===== src/rtl/fp_mult_seq_if.sv =====
// Operand/result handshake bundle for the sequential IEEE-754 multiplier.
// The master drives operands and accepts results; the slave is the multiplier.
interface fp_mult_seq_if #(
  parameter int WIDTH = 32
);
  logic             in_valid;
  logic             in_ready;
  logic [WIDTH-1:0] op1;
  logic [WIDTH-1:0] op2;
  logic             out_valid;
  logic             out_ready;
  logic [WIDTH-1:0] res;
  logic [2:0]       exc;

  modport master (
    output in_valid, op1, op2, out_ready,
    input  in_ready, out_valid, res, exc
  );

  modport slave (
    input  in_valid, op1, op2, out_ready,
    output in_ready, out_valid, res, exc
  );
endinterface


===== src/rtl/fp_mult_seq.sv =====
// Multi-cycle IEEE-754 multiplier: one-cycle special-case resolution, otherwise
// shift-add mantissa multiply, normalize and round-to-nearest-even (denormals flushed).
module fp_mult_seq #(
  parameter bit IS_DOUBLE  = 1'b0,
  parameter int WIDTH      = IS_DOUBLE ? 64 : 32,
  parameter int EXPONENT_W = IS_DOUBLE ? 11 : 8,
  parameter int MANTISSA_W = IS_DOUBLE ? 52 : 23
) (
  input  logic         clk,
  input  logic         rst_n,
  fp_mult_seq_if.slave bus
);
  localparam int SIG_W  = MANTISSA_W + 1;
  localparam int PROD_W = 2 * SIG_W;
  localparam int EXP_RW = EXPONENT_W + 2;
  localparam int CNT_W  = $clog2(SIG_W + 1);

  localparam logic signed [EXP_RW-1:0] BIAS     = EXP_RW'((1 << (EXPONENT_W - 1)) - 1);
  localparam logic signed [EXP_RW-1:0] EXP_MAX  = EXP_RW'((1 << EXPONENT_W) - 1);
  localparam logic signed [EXP_RW-1:0] EXP_ONE  = EXP_RW'(1);
  localparam logic signed [EXP_RW-1:0] EXP_ZERO = '0;

  typedef enum logic [2:0] {IDLE, CLASS, MUL, NORM, RND, DONE} state_t;

  state_t                   state_reg, state_next;
  logic [WIDTH-1:0]         op1_reg, op1_next, op2_reg, op2_next;
  logic [SIG_W-1:0]         mcand_reg, mcand_next, mplier_reg, mplier_next;
  logic [PROD_W-1:0]        acc_reg, acc_next;
  logic [CNT_W-1:0]         cnt_reg, cnt_next;
  logic signed [EXP_RW-1:0] exp_reg, exp_next;
  logic                     sign_reg, sign_next;
  logic [MANTISSA_W-1:0]    mant_reg, mant_next;
  logic                     guard_reg, guard_next, sticky_reg, sticky_next;
  logic [WIDTH-1:0]         res_reg, res_next;
  logic [2:0]               exc_reg, exc_next;
  logic                     out_valid_reg, out_valid_next;

  logic                     s1, s2;
  logic [EXPONENT_W-1:0]    e1, e2;
  logic [MANTISSA_W-1:0]    m1, m2;
  logic                     nan1, nan2, inf1, inf2, zero1, zero2;
  logic [SIG_W:0]           partial;
  logic                     round_up, carry;
  logic [MANTISSA_W-1:0]    mant_rnd;
  logic signed [EXP_RW-1:0] exp_rnd;

  assign {s1, e1, m1} = op1_reg;
  assign {s2, e2, m2} = op2_reg;
  assign nan1  = (&e1) && (|m1);
  assign nan2  = (&e2) && (|m2);
  assign inf1  = (&e1) && !(|m1);
  assign inf2  = (&e2) && !(|m2);
  assign zero1 = (e1 == '0);
  assign zero2 = (e2 == '0);

  assign bus.in_ready  = (state_reg == IDLE);
  assign bus.out_valid = out_valid_reg;
  assign bus.res       = res_reg;
  assign bus.exc       = exc_reg;

  // Shift-add step: add the multiplicand into the upper half, then shift the whole accumulator right.
  assign partial = {1'b0, acc_reg[PROD_W-1:SIG_W]} + (mplier_reg[0] ? {1'b0, mcand_reg} : '0);

  assign round_up          = guard_reg & (sticky_reg | mant_reg[0]);
  assign {carry, mant_rnd} = {1'b0, mant_reg} + {{MANTISSA_W{1'b0}}, round_up};
  assign exp_rnd           = carry ? exp_reg + EXP_ONE : exp_reg;

  always_ff @(posedge clk or negedge rst_n) begin
    if (!rst_n) begin
      state_reg     <= IDLE;
      op1_reg       <= '0;
      op2_reg       <= '0;
      mcand_reg     <= '0;
      mplier_reg    <= '0;
      acc_reg       <= '0;
      cnt_reg       <= '0;
      exp_reg       <= '0;
      sign_reg      <= 1'b0;
      mant_reg      <= '0;
      guard_reg     <= 1'b0;
      sticky_reg    <= 1'b0;
      res_reg       <= '0;
      exc_reg       <= '0;
      out_valid_reg <= 1'b0;
    end else begin
      state_reg     <= state_next;
      op1_reg       <= op1_next;
      op2_reg       <= op2_next;
      mcand_reg     <= mcand_next;
      mplier_reg    <= mplier_next;
      acc_reg       <= acc_next;
      cnt_reg       <= cnt_next;
      exp_reg       <= exp_next;
      sign_reg      <= sign_next;
      mant_reg      <= mant_next;
      guard_reg     <= guard_next;
      sticky_reg    <= sticky_next;
      res_reg       <= res_next;
      exc_reg       <= exc_next;
      out_valid_reg <= out_valid_next;
    end
  end

  always_comb begin
    state_next     = state_reg;
    op1_next       = op1_reg;
    op2_next       = op2_reg;
    mcand_next     = mcand_reg;
    mplier_next    = mplier_reg;
    acc_next       = acc_reg;
    cnt_next       = cnt_reg;
    exp_next       = exp_reg;
    sign_next      = sign_reg;
    mant_next      = mant_reg;
    guard_next     = guard_reg;
    sticky_next    = sticky_reg;
    res_next       = res_reg;
    exc_next       = exc_reg;
    out_valid_next = out_valid_reg;

    unique case (state_reg)
      IDLE: begin
        if (bus.in_valid) begin
          op1_next   = bus.op1;
          op2_next   = bus.op2;
          state_next = CLASS;
        end
      end

      CLASS: begin
        sign_next = s1 ^ s2;
        if (nan1 || nan2 || (inf1 && zero2) || (zero1 && inf2)) begin
          res_next   = {1'b0, {EXPONENT_W{1'b1}}, 1'b1, {(MANTISSA_W-1){1'b0}}};
          exc_next   = 3'b100;
          state_next = DONE;
        end else if (inf1 || inf2) begin
          res_next   = {s1 ^ s2, {EXPONENT_W{1'b1}}, {MANTISSA_W{1'b0}}};
          exc_next   = 3'b000;
          state_next = DONE;
        end else if (zero1 || zero2) begin
          res_next   = {s1 ^ s2, {(WIDTH-1){1'b0}}};
          exc_next   = 3'b000;
          state_next = DONE;
        end else begin
          mcand_next  = {1'b1, m1};
          mplier_next = {1'b1, m2};
          acc_next    = '0;
          cnt_next    = '0;
          exp_next    = $signed({2'b00, e1}) + $signed({2'b00, e2}) - BIAS;
          state_next  = MUL;
        end
      end

      MUL: begin
        acc_next    = {partial, acc_reg[SIG_W-1:1]};
        mplier_next = mplier_reg >> 1;
        cnt_next    = cnt_reg + CNT_W'(1);
        if (cnt_reg == CNT_W'(SIG_W - 1)) begin
          state_next = NORM;
        end
      end

      NORM: begin
        // Product of two [1,2) significands lies in [1,4): leading one is one of the top two bits.
        if (acc_reg[PROD_W-1]) begin
          mant_next   = acc_reg[PROD_W-2:SIG_W];
          guard_next  = acc_reg[SIG_W-1];
          sticky_next = |acc_reg[SIG_W-2:0];
          exp_next    = exp_reg + EXP_ONE;
        end else begin
          mant_next   = acc_reg[PROD_W-3:SIG_W-1];
          guard_next  = acc_reg[SIG_W-2];
          sticky_next = |acc_reg[SIG_W-3:0];
        end
        state_next = RND;
      end

      RND: begin
        if (exp_rnd >= EXP_MAX) begin
          res_next = {sign_reg, {EXPONENT_W{1'b1}}, {MANTISSA_W{1'b0}}};
          exc_next = 3'b010;
        end else if (exp_rnd <= EXP_ZERO) begin
          res_next = {sign_reg, {(WIDTH-1){1'b0}}};
          exc_next = 3'b001;
        end else begin
          res_next = {sign_reg, exp_rnd[EXPONENT_W-1:0], mant_rnd};
          exc_next = 3'b000;
        end
        state_next = DONE;
      end

      DONE: begin
        // out_valid rises one cycle after entering DONE and drops on the accepting edge.
        if (out_valid_reg && bus.out_ready) begin
          out_valid_next = 1'b0;
          state_next     = IDLE;
        end else begin
          out_valid_next = 1'b1;
        end
      end

      default: state_next = IDLE;
    endcase
  end
endmodule


===== src/flat_wrapper.sv =====
// flat-port wrapper written by rule: the top's interface ports become plain ports
module fp_mult_seq_flat 
#(
  parameter bit IS_DOUBLE  = 1'b0,
  parameter int WIDTH      = IS_DOUBLE ? 64 : 32,
  parameter int EXPONENT_W = IS_DOUBLE ? 11 : 8,
  parameter int MANTISSA_W = IS_DOUBLE ? 52 : 23
)
  (clk, rst_n, bus_in_valid, bus_op1, bus_op2, bus_out_ready, bus_in_ready, bus_out_valid, bus_res, bus_exc);
  fp_mult_seq_if #(.WIDTH(WIDTH)) bus_i ();
  input  logic clk;
  input  logic rst_n;
  input wire logic [$bits(bus_i.in_valid)-1:0] bus_in_valid;
  input wire logic [$bits(bus_i.op1)-1:0] bus_op1;
  input wire logic [$bits(bus_i.op2)-1:0] bus_op2;
  input wire logic [$bits(bus_i.out_ready)-1:0] bus_out_ready;
  output wire logic [$bits(bus_i.in_ready)-1:0] bus_in_ready;
  output wire logic [$bits(bus_i.out_valid)-1:0] bus_out_valid;
  output wire logic [$bits(bus_i.res)-1:0] bus_res;
  output wire logic [$bits(bus_i.exc)-1:0] bus_exc;
  assign bus_i.in_valid = bus_in_valid;
  assign bus_i.op1 = bus_op1;
  assign bus_i.op2 = bus_op2;
  assign bus_i.out_ready = bus_out_ready;
  assign bus_in_ready = bus_i.in_ready;
  assign bus_out_valid = bus_i.out_valid;
  assign bus_res = bus_i.res;
  assign bus_exc = bus_i.exc;
  fp_mult_seq #(.IS_DOUBLE(IS_DOUBLE), .WIDTH(WIDTH), .EXPONENT_W(EXPONENT_W), .MANTISSA_W(MANTISSA_W)) u_core (.clk(clk), .rst_n(rst_n), .bus(bus_i));
endmodule

===== config.mk =====
export PLATFORM = asap7
export DESIGN_NAME = fp_mult_seq_flat
export DESIGN_NICKNAME = d
export VERILOG_FILES = /design/src/rtl/fp_mult_seq_if.sv /design/src/rtl/fp_mult_seq.sv /design/src/flat_wrapper.sv
export SDC_FILE = /design/constraint.sdc
export NUM_CORES = 1
export LEC_CHECK = 0
export ABC_AREA = 1
export ABC_CLOCK_PERIOD_IN_PS = 541
export BUFFER_PORTS_ARGS = -buffer_cell BUFx2_ASAP7_75t_R
export CAP_MARGIN = 20
export CORE_AREA = 1 1 18.9 27.9
export CORNER = TC
export CTS_CLUSTER_DIAMETER = 30
export DETAILED_ROUTE_END_ITERATION = 8
export DIE_AREA = 0 0 19.9 28.9
export PLACE_DENSITY = 0.61
export SLEW_MARGIN = 25
export SYNTH_ARGS = -nofsm -noshare
export SYNTH_HDL_FRONTEND = slang
export SYNTH_SLANG_ARGS = --single-unit

===== constraint.sdc =====
# times in ps, capacitances in fF
create_clock -name clk -period 541 [get_ports clk]
set_input_delay 162.3 -clock clk [delete_from_list [all_inputs] [get_ports clk]]
set_output_delay 162.3 -clock clk [all_outputs]
set_load 1 [all_outputs]

==> reports/summary.md, run 1 <==
• flop — Worst Setup Start Kind
• 0.429 — Yosys top cell area share
• 4.92 mV — Worst VDD drop
• 240 — number of sinks on the clock net
• u_core.op1_reg[16]$_DFFE_PN0P_ — launching point of the worst reg2reg path
• flop to flop — classification of the worst-slack hold path
• 0.0883 — global router's overall resource usage
• 0.811 — period utilization
• 6.61 — average via count per standard cell
• u_core.acc_reg[47]$_DFFE_PN0P_ — worst r2r dst
• 0.133 µm² — average cell area after synthesis
• DFFASRHQNx1_ASAP7_75t_R — library cell with the largest summed area after synthesis
• 6650 µm — first-pass GRT wire length
• 478 µm² — Core Area
• 0 — number of antenna-violating nets in the routed design
• 0 — drt drc
• 0.166 — layout cell share with drive strength beyond 1
• flop — Setup crit end kind
• 12 — cell depth of the worst flop-to-flop path
• 91 — maximum number of pins on one net before global-route repair
• 1550 µm — Routed M2 length
• DFFASRHQNx1_ASAP7_75t_R — highest-delay cell along the critical path
• 613 ps — Crit path required time
• 12 — depth of the critical timing path with buffers and inverters included
• 1.95 µm — average wire length per cell after detail routing
• 250 µm — Detail Route M4 WL
• 63 — highest net fanout along the worst path
• 212 ps — worst slew pin tran
• 99 — number of rows in the core area
• u_core.acc_reg[0]$_DFFE_PN0P_ — worst hold endpoint
• 164 nW — Static Leak
• 0.338 — Max transition margin
• BUFx8_ASAP7_75t_R — clock tree root driver cell
• 0.444 — Initial Util
• 0 — # hold bufs at CTS
• 0 — count of endpoints failing setup in the final report
• 0 — GRT Residual Overflow
• 19.9 µm — x dimension of the die
• 0 — number of post-CTS setup repair buffers
• 212 µm² — summed instance area of the synthesized netlist
• 75 ps — delay of the slowest cell on the worst path
• 3 — Max Buffers Root-to-Sink
• 105 µm² — total area of multi-input combinational cells
• 2,087 — number of placed cells counting well taps
• 4 — First-pass DRT Iterations
• 3220 µm — post-detailed-placement half-perimeter wirelength
• 11,300 mW/mm² — power density over the cells
• 0.562 — Final Wtd Congestion
• built — CTS tree
• 8.49 ps — Worst Skew
• 0 — count of instances resized after the clock tree is built
• 0 — Final Hold Fails
• 35 — number of library cell types mapped by synthesis
• 83 ps — clock latency on the worst-skew pair
• 240 — total of flip-flops plus latches after synthesis
• 4120 µm — wire length reported by the detailed router
• 1,594 — count of mapped cells out of synthesis
• 14,000 — via total after detailed routing
• 28.9 µm — floorplan die height
• 105 — io pins
• simple AND/OR/NAND/NOR gates — cell family contributing the most delay on the critical path
• 232 — Starting DRT DRC Count
• 104 — buffers added on ports
• 2280 MHz — Max Clk Rate
• 91.0 µm² — register area
• 1 — count of yosys warnings during synthesis
• flop to flop — Setup Crit Path Kind
• u_core.acc_reg[0]$_DFFE_PN0P_ — start point of the worst hold path
• 12.5% — area growth from synthesis to layout
• 1 — worst hold path stage count
• DFFASRHQNx1_ASAP7_75t_R 43%, AO21x1_ASAP7_75t_R 7.9%, NOR2x1_ASAP7_75t_R 7.1% — cells taking the most area after synthesis
• 575 µm² — overall die area
• false — setup repair after global routing missed its margin
• 1,976 — Final Net Count
• 0.429 — sequential share of the synthesized area
• 511 ps — Crit path arrival time
• NAND2x1, NOR2x1, NAND2x1, NOR2x1, NAND2x1, OAI21x1, NOR2x1, NAND3x1, NAND2x2, BUFx6f, NOR2x1, AO21x1 — CP Cell Sequence
• completed — outcome
• 0 — number of max-cap violations
• 1 — Crit path buffers/inverters
• 0 — number of antenna repair diodes
• 2,641 — Fill cells
• 13,200 — number of global-route vias before repair
• 0 — Final Slew Violations
• 240 x DFFASRHQNx1_ASAP7_75t_R, 240 x TIEHIx1_ASAP7_75t_R, 236 x INVx1_ASAP7_75t_R — commonest cells after routing, fill and taps aside
• 0 ps — final-layout setup total negative slack
• 2,112 — count of non-filler cells in the finished layout
• 102 ps — R2R Setup Slk
• 17 ps — register clock-pin slew on the reported worst setup and hold paths
• 15 — clock buffers created by TritonCTS
• 48 — number of flip-flops under the largest register name
• NOR2x1_ASAP7_75t_R — cell mode on critical path
• 439 ps — post-layout minimum cycle time
• 2240 µm — DR WL M3
• 1 — H-tree depth
## routing by layer
layer  vias up  GRT usage  share of wire
M1        5546          -              -
M2        7918      0.198           0.38
M3         453      0.200           0.54
M4          51     0.0149          0.061
M5           0     0.0142          0.019
M6           0          0              0
M7           -          0              0
## Yosys cell counts
cell and count:
NOR2x2_ASAP7_75t_R 4, AND5x1_ASAP7_75t_R 4, OR2x2_ASAP7_75t_R 5, AO32x1_ASAP7_75t_R 2, AOI21x1_ASAP7_75t_R 56, OA211x2_ASAP7_75t_R 19, DFFASRHQNx1_ASAP7_75t_R 240, BUFx3_ASAP7_75t_R 1
AND2x2_ASAP7_75t_R 46, INVx2_ASAP7_75t_R 5, OA21x2_ASAP7_75t_R 28, OAI22x1_ASAP7_75t_R 15, AND3x1_ASAP7_75t_R 71, AOI22x1_ASAP7_75t_R 2, OAI21x1_ASAP7_75t_R 103, BUFx2_ASAP7_75t_R 66
NAND3x1_ASAP7_75t_R 5, AOI211x1_ASAP7_75t_R 1, AO21x1_ASAP7_75t_R 191, XNOR2x2_ASAP7_75t_R 10, INVx3_ASAP7_75t_R 1, AND4x1_ASAP7_75t_R 18, NAND2x1_ASAP7_75t_R 165, XOR2x2_ASAP7_75t_R 40
INVx1_ASAP7_75t_R 237, NAND2x2_ASAP7_75t_R 7, NOR3x1_ASAP7_75t_R 5, NOR2x1_ASAP7_75t_R 171, TIEHIx1_ASAP7_75t_R 1, BUFx12f_ASAP7_75t_R 2, FAx1_ASAP7_75t_R 2, AO22x1_ASAP7_75t_R 32
MAJx2_ASAP7_75t_R 1, OR4x1_ASAP7_75t_R 1, OR3x1_ASAP7_75t_R 37
## stage by stage
stage	total power [mW]	utilization	setup slack, ps	hold WS [ps]	area (µm²)
after floorplan	2.13	-	134	53.0	223
after global placement	2.30	0.487	117	54.5	233
after detailed placement	2.32	0.487	109	56.0	233
after CTS	2.71	0.499	112	55.3	239
after global routing	2.81	0.499	89.0	57.7	239
final	2.69	0.499	102	55.8	239
## worst max path at each step
stage | from | slack [ps] | endpoint
global route | u_core.op1_reg[16]$_DFFE_PN0P_ | 89 | u_core.acc_reg[47]$_DFFE_PN0P_
floorplan | u_core.op1_reg[23]$_DFFE_PN0P_ | 134 | u_core.exp_reg[7]$_DFFE_PN0P_
CTS | u_core.op1_reg[23]$_DFFE_PN0P_ | 112 | u_core.exp_reg[7]$_DFFE_PN0P_
global placement | u_core.op1_reg[23]$_DFFE_PN0P_ | 117 | u_core.exp_reg[7]$_DFFE_PN0P_
finish | u_core.op1_reg[16]$_DFFE_PN0P_ | 102 | u_core.acc_reg[47]$_DFFE_PN0P_
detailed placement | u_core.op2_reg[23]$_DFFE_PN0P_ | 109 | u_core.exp_reg[7]$_DFFE_PN0P_
## area by class of cell
type | count | area share
Clock buffer | 21 | 0.0220
Clock inverter | 4 | 0.00275
Inverter | 243 | 0.0450
Multi-Input combinational cell | 1041 | 0.440
Sequential cell | 240 | 0.381
Tap cell | 198 | 0.0242
Tie cell | 240 | 0.0440
Timing Repair Buffer | 125 | 0.0412
## cells by family (layout without fill, tap and decap cells)
kind of cell,after synthesis,after routing,share of synthesized area
AO/OA/AOI/OAI,449,449,0.224
AND/OR/NAND/NOR,539,539,0.231
XOR/XNOR,50,50,0.0378
other,1,240,0.000206
buffers and inverters,312,393,0.0762
adder cells (fa/ha/maj),3,3,0.00254
flip-flops,240,240,0.429
## power breakdown
part           internal, mW  switching, mW  total [mW]  leakage, nW
Clock                 0.207          0.187       0.394         8.63
Sequential            0.738          0.192       0.931         38.3
Combinational         0.590          0.775        1.37          117
Total                  1.54           1.15        2.69          164
## worst register-to-register path, delay by kind of cell, from the launching register on
| family | cells | stage delay (ps) |
|---|---|---|
| compound gates | 2 | 40 |
| buf+inv | 1 | 44 |
| flops | 1 | 75 |
| simple gates | 9 | 269 |
No activity file was read; power rests on OpenSTA's default activity.
==> run 2: changes to the inputs <==
--- a/config.mk
+++ b/config.mk
@@ -6,7 +6,7 @@
 export NUM_CORES = 1
 export LEC_CHECK = 0
 export ABC_AREA = 1
-export ABC_CLOCK_PERIOD_IN_PS = 541
+export ABC_CLOCK_PERIOD_IN_PS = 370
 export BUFFER_PORTS_ARGS = -buffer_cell BUFx2_ASAP7_75t_R
 export CAP_MARGIN = 20
 export CORE_AREA = 1 1 18.9 27.9
@@ -14,7 +14,7 @@
 export CTS_CLUSTER_DIAMETER = 30
 export DETAILED_ROUTE_END_ITERATION = 8
 export DIE_AREA = 0 0 19.9 28.9
-export PLACE_DENSITY = 0.61
+export PLACE_DENSITY = 0.63
 export SLEW_MARGIN = 25
 export SYNTH_ARGS = -nofsm -noshare
 export SYNTH_HDL_FRONTEND = slang
==> constraint.sdc (replaced) <==
# times in ps, capacitances in fF
create_clock -name clk -period 370 [get_ports clk]
set_input_delay 111 -clock clk [delete_from_list [all_inputs] [get_ports clk]]
set_output_delay 111 -clock clk [all_outputs]
set_load 1 [all_outputs]
==> reports/summary.md, run 2 (synthesis results as in run 1) <==
• 478 µm² — Core Area, unchanged
• 20.8% — area growth from synthesis to layout, was 12.5%
• 171 ps — worst slew pin tran, was 212 ps
• 312 — Starting DRT DRC Count, was 232
• 256 µm² — post-route standard cell area excluding fillers, was 239 µm²
• 48 — number of flip-flops under the largest register name, unchanged
• 13,600 — number of global-route vias before repair, was 13,200
• 0.444 — Initial Util, unchanged
• 106 µm² — total area of multi-input combinational cells, was 105 µm²
• 245 µm² — area of placed instances, was 233 µm²
• 91.0 µm² — register area, unchanged
• 16,900 mW/mm² — power density over the cells, was 11,300 mW/mm²
• 86 ps — clock latency on the worst-skew pair, was 83 ps
• 2 — Crit path buffers/inverters, was 1
• 28.9 µm — floorplan die height, unchanged
• 14,700 — via total after detailed routing, was 14,000
• flop to flop — Setup Crit Path Kind, unchanged
• 62 ps — delay of the slowest cell on the worst path, was 75 ps
• 19.9 µm — x dimension of the die, unchanged
• 0.536 — post-layout utilization of the core, was 0.499
• -14 ps — R2R Setup Slk, was 102 ps
• 0 — Final Slew Violations, unchanged
• 4240 µm — wire length reported by the detailed router, was 4120 µm
• 6650 µm — first-pass GRT wire length, about the same
• 0 — # hold bufs at CTS, unchanged
• true — setup repair after global routing missed its margin, was false
• 2600 MHz — Max Clk Rate, was 2280 MHz
• 19.1 ps — worst hold-check slack, was 55.8 ps
• 0 — number of antenna repair diodes, unchanged
• 240 — number of sinks on the clock net, unchanged
• DFFASRHQNx1_ASAP7_75t_R — highest-delay cell along the critical path, unchanged
• 0.467 — Max transition margin, was 0.338
• 449 ps — Crit path arrival time, was 511 ps
• 4.34 mW — Final Power, was 2.69 mW
• 240 x DFFASRHQNx1_ASAP7_75t_R, 240 x TIEHIx1_ASAP7_75t_R, 232 x INVx1_ASAP7_75t_R — commonest cells after routing, fill and taps aside, was 240 x DFFASRHQNx1_ASAP7_75t_R, 240 x TIEHIx1_ASAP7_75t_R, 236 x INVx1_ASAP7_75t_R
• 99 — number of rows in the core area, unchanged
• 6.70 mV — Worst VDD drop, was 4.92 mV
• 19 ps — register clock-pin slew on the reported worst setup and hold paths, was 17 ps
• input port to asynchronous set/reset pin — classification of the worst-slack hold path, was flop to flop
• 2,211 — number of placed cells counting well taps, was 2,087
• BUFx8_ASAP7_75t_R — clock tree root driver cell, unchanged
• 4 — highest net fanout along the worst path, was 63
• built — CTS tree, unchanged
• 3310 µm — post-detailed-placement half-perimeter wirelength, was 3220 µm
• 0.0875 — global router's overall resource usage, was 0.0883
• flop — Worst Setup Start Kind, unchanged
• flop — Setup crit end kind, unchanged
• 14 — clock buffers created by TritonCTS, was 15
• -14.1 ps — PnR worst setup slack, was 102 ps
• 74 — maximum number of pins on one net before global-route repair, was 91
• 1 — H-tree depth, unchanged
• 0.241 — layout cell share with drive strength beyond 1, was 0.166
• simple AND/OR/NAND/NOR gates — cell family contributing the most delay on the critical path, unchanged
• 1.86 µm — average wire length per cell after detail routing, was 1.95 µm
• INVx1, NAND2x1, FAx1, FAx1, BUFx3, NOR2x2, AND2x4, OAI21x1, NOR2x1, NAND2x1, XOR2x2, AOI21x1, AOI21x1 — CP Cell Sequence, was NAND2x1, NOR2x1, NAND2x1, NOR2x1, NAND2x1, OAI21x1, NOR2x1, NAND3x1, NAND2x2, BUFx6f, NOR2x1, AO21x1
• -27.4 ps — final-layout setup total negative slack, was 0 ps
• 2,273 — count of non-filler cells in the finished layout, was 2,112
• finished, violations left — outcome, was completed
• 0 — GRT Residual Overflow, unchanged
• 0.571 — Final Wtd Congestion, was 0.562
• 0 — number of max-cap violations, unchanged
• 3 — Max Buffers Root-to-Sink, unchanged
• 4 — First-pass DRT Iterations, unchanged
• 0 — drt drc, unchanged
• 6.48 — average via count per standard cell, was 6.61
• 5 — count of endpoints failing setup in the final report, was 0
• 197 nW — Static Leak, was 164 nW
• 105 — io pins, unchanged
• 1.04 — period utilization, was 0.811
• 435 ps — Crit path required time, was 613 ps
• 384 ps — post-layout minimum cycle time, was 439 ps
• -18.7 ps — worst slack, placed, was 109 ps
• 0 — Final Hold Fails, unchanged
• negative setup slack — violated checks
• 2,654 — Fill cells, was 2,641
• 10.2 ps — Worst Skew, was 8.49 ps
• 0 — number of antenna-violating nets in the routed design, unchanged
• 575 µm² — overall die area, unchanged
• 104 — buffers added on ports, unchanged
• 2,137 — Final Net Count, was 1,976
run 2: timing repair:
action	4_1_cts	5_1_grt
endpoints found under the setup margin	15	56
resized for setup	4	44
setup buffers	4	28
pin swaps	2	35
gates cloned	0	8
run 2: power breakdown:
part           total, mW  leakage, nW  internal [mW]  switching (mW)
Sequential          1.31         38.3           1.08           0.234
Combinational       2.45          150           1.16            1.28
Clock              0.579         8.70          0.311           0.268
Total               4.34          197           2.55            1.78
run 2: final timing paths:
path                                                      from                             end  cells past startpoint
worst max-delay path            u_core.op2_reg[23]$_DFFE_PN0P_   u_core.exp_reg[7]$_DFFE_PN0P_                     13
worst min-delay path                                     rst_n   u_core.op1_reg[9]$_DFFE_PN0P_                      1
worst max register to register  u_core.op2_reg[23]$_DFFE_PN0P_   u_core.exp_reg[7]$_DFFE_PN0P_                     13
worst min register to register   u_core.acc_reg[0]$_DFFE_PN0P_   u_core.acc_reg[0]$_DFFE_PN0P_                      1
max in group asynchronous                                rst_n   u_core.exp_reg[6]$_DFFE_PN0P_                      2
min in group clk                                   bus_op2[31]  u_core.op2_reg[31]$_DFFE_PN0P_                      2
run 2: layer usage:
metal | vias up | part of all wire | wire length [µm] | GRT usage
M5 | 0 | 0.015 | 63 | 0.0128
M6 | 0 | 0 | 0 | 0
M4 | 40 | 0.056 | 239 | 0.0142
M7 | - | 0 | 0 | 0
M2 | 8331 | 0.37 | 1550 | 0.192
M3 | 495 | 0.56 | 2380 | 0.203
M1 | 5869 | - | - | -
run 2: area by class of cell:
class	count	share of cell area
clock buffer	21	0.0212
clock inverter	3	0.00102
multi-input combinational	1043	0.415
tap	198	0.0225
timing repair buffer	285	0.102
tie	240	0.0410
sequential	240	0.355
inverter	243	0.0422
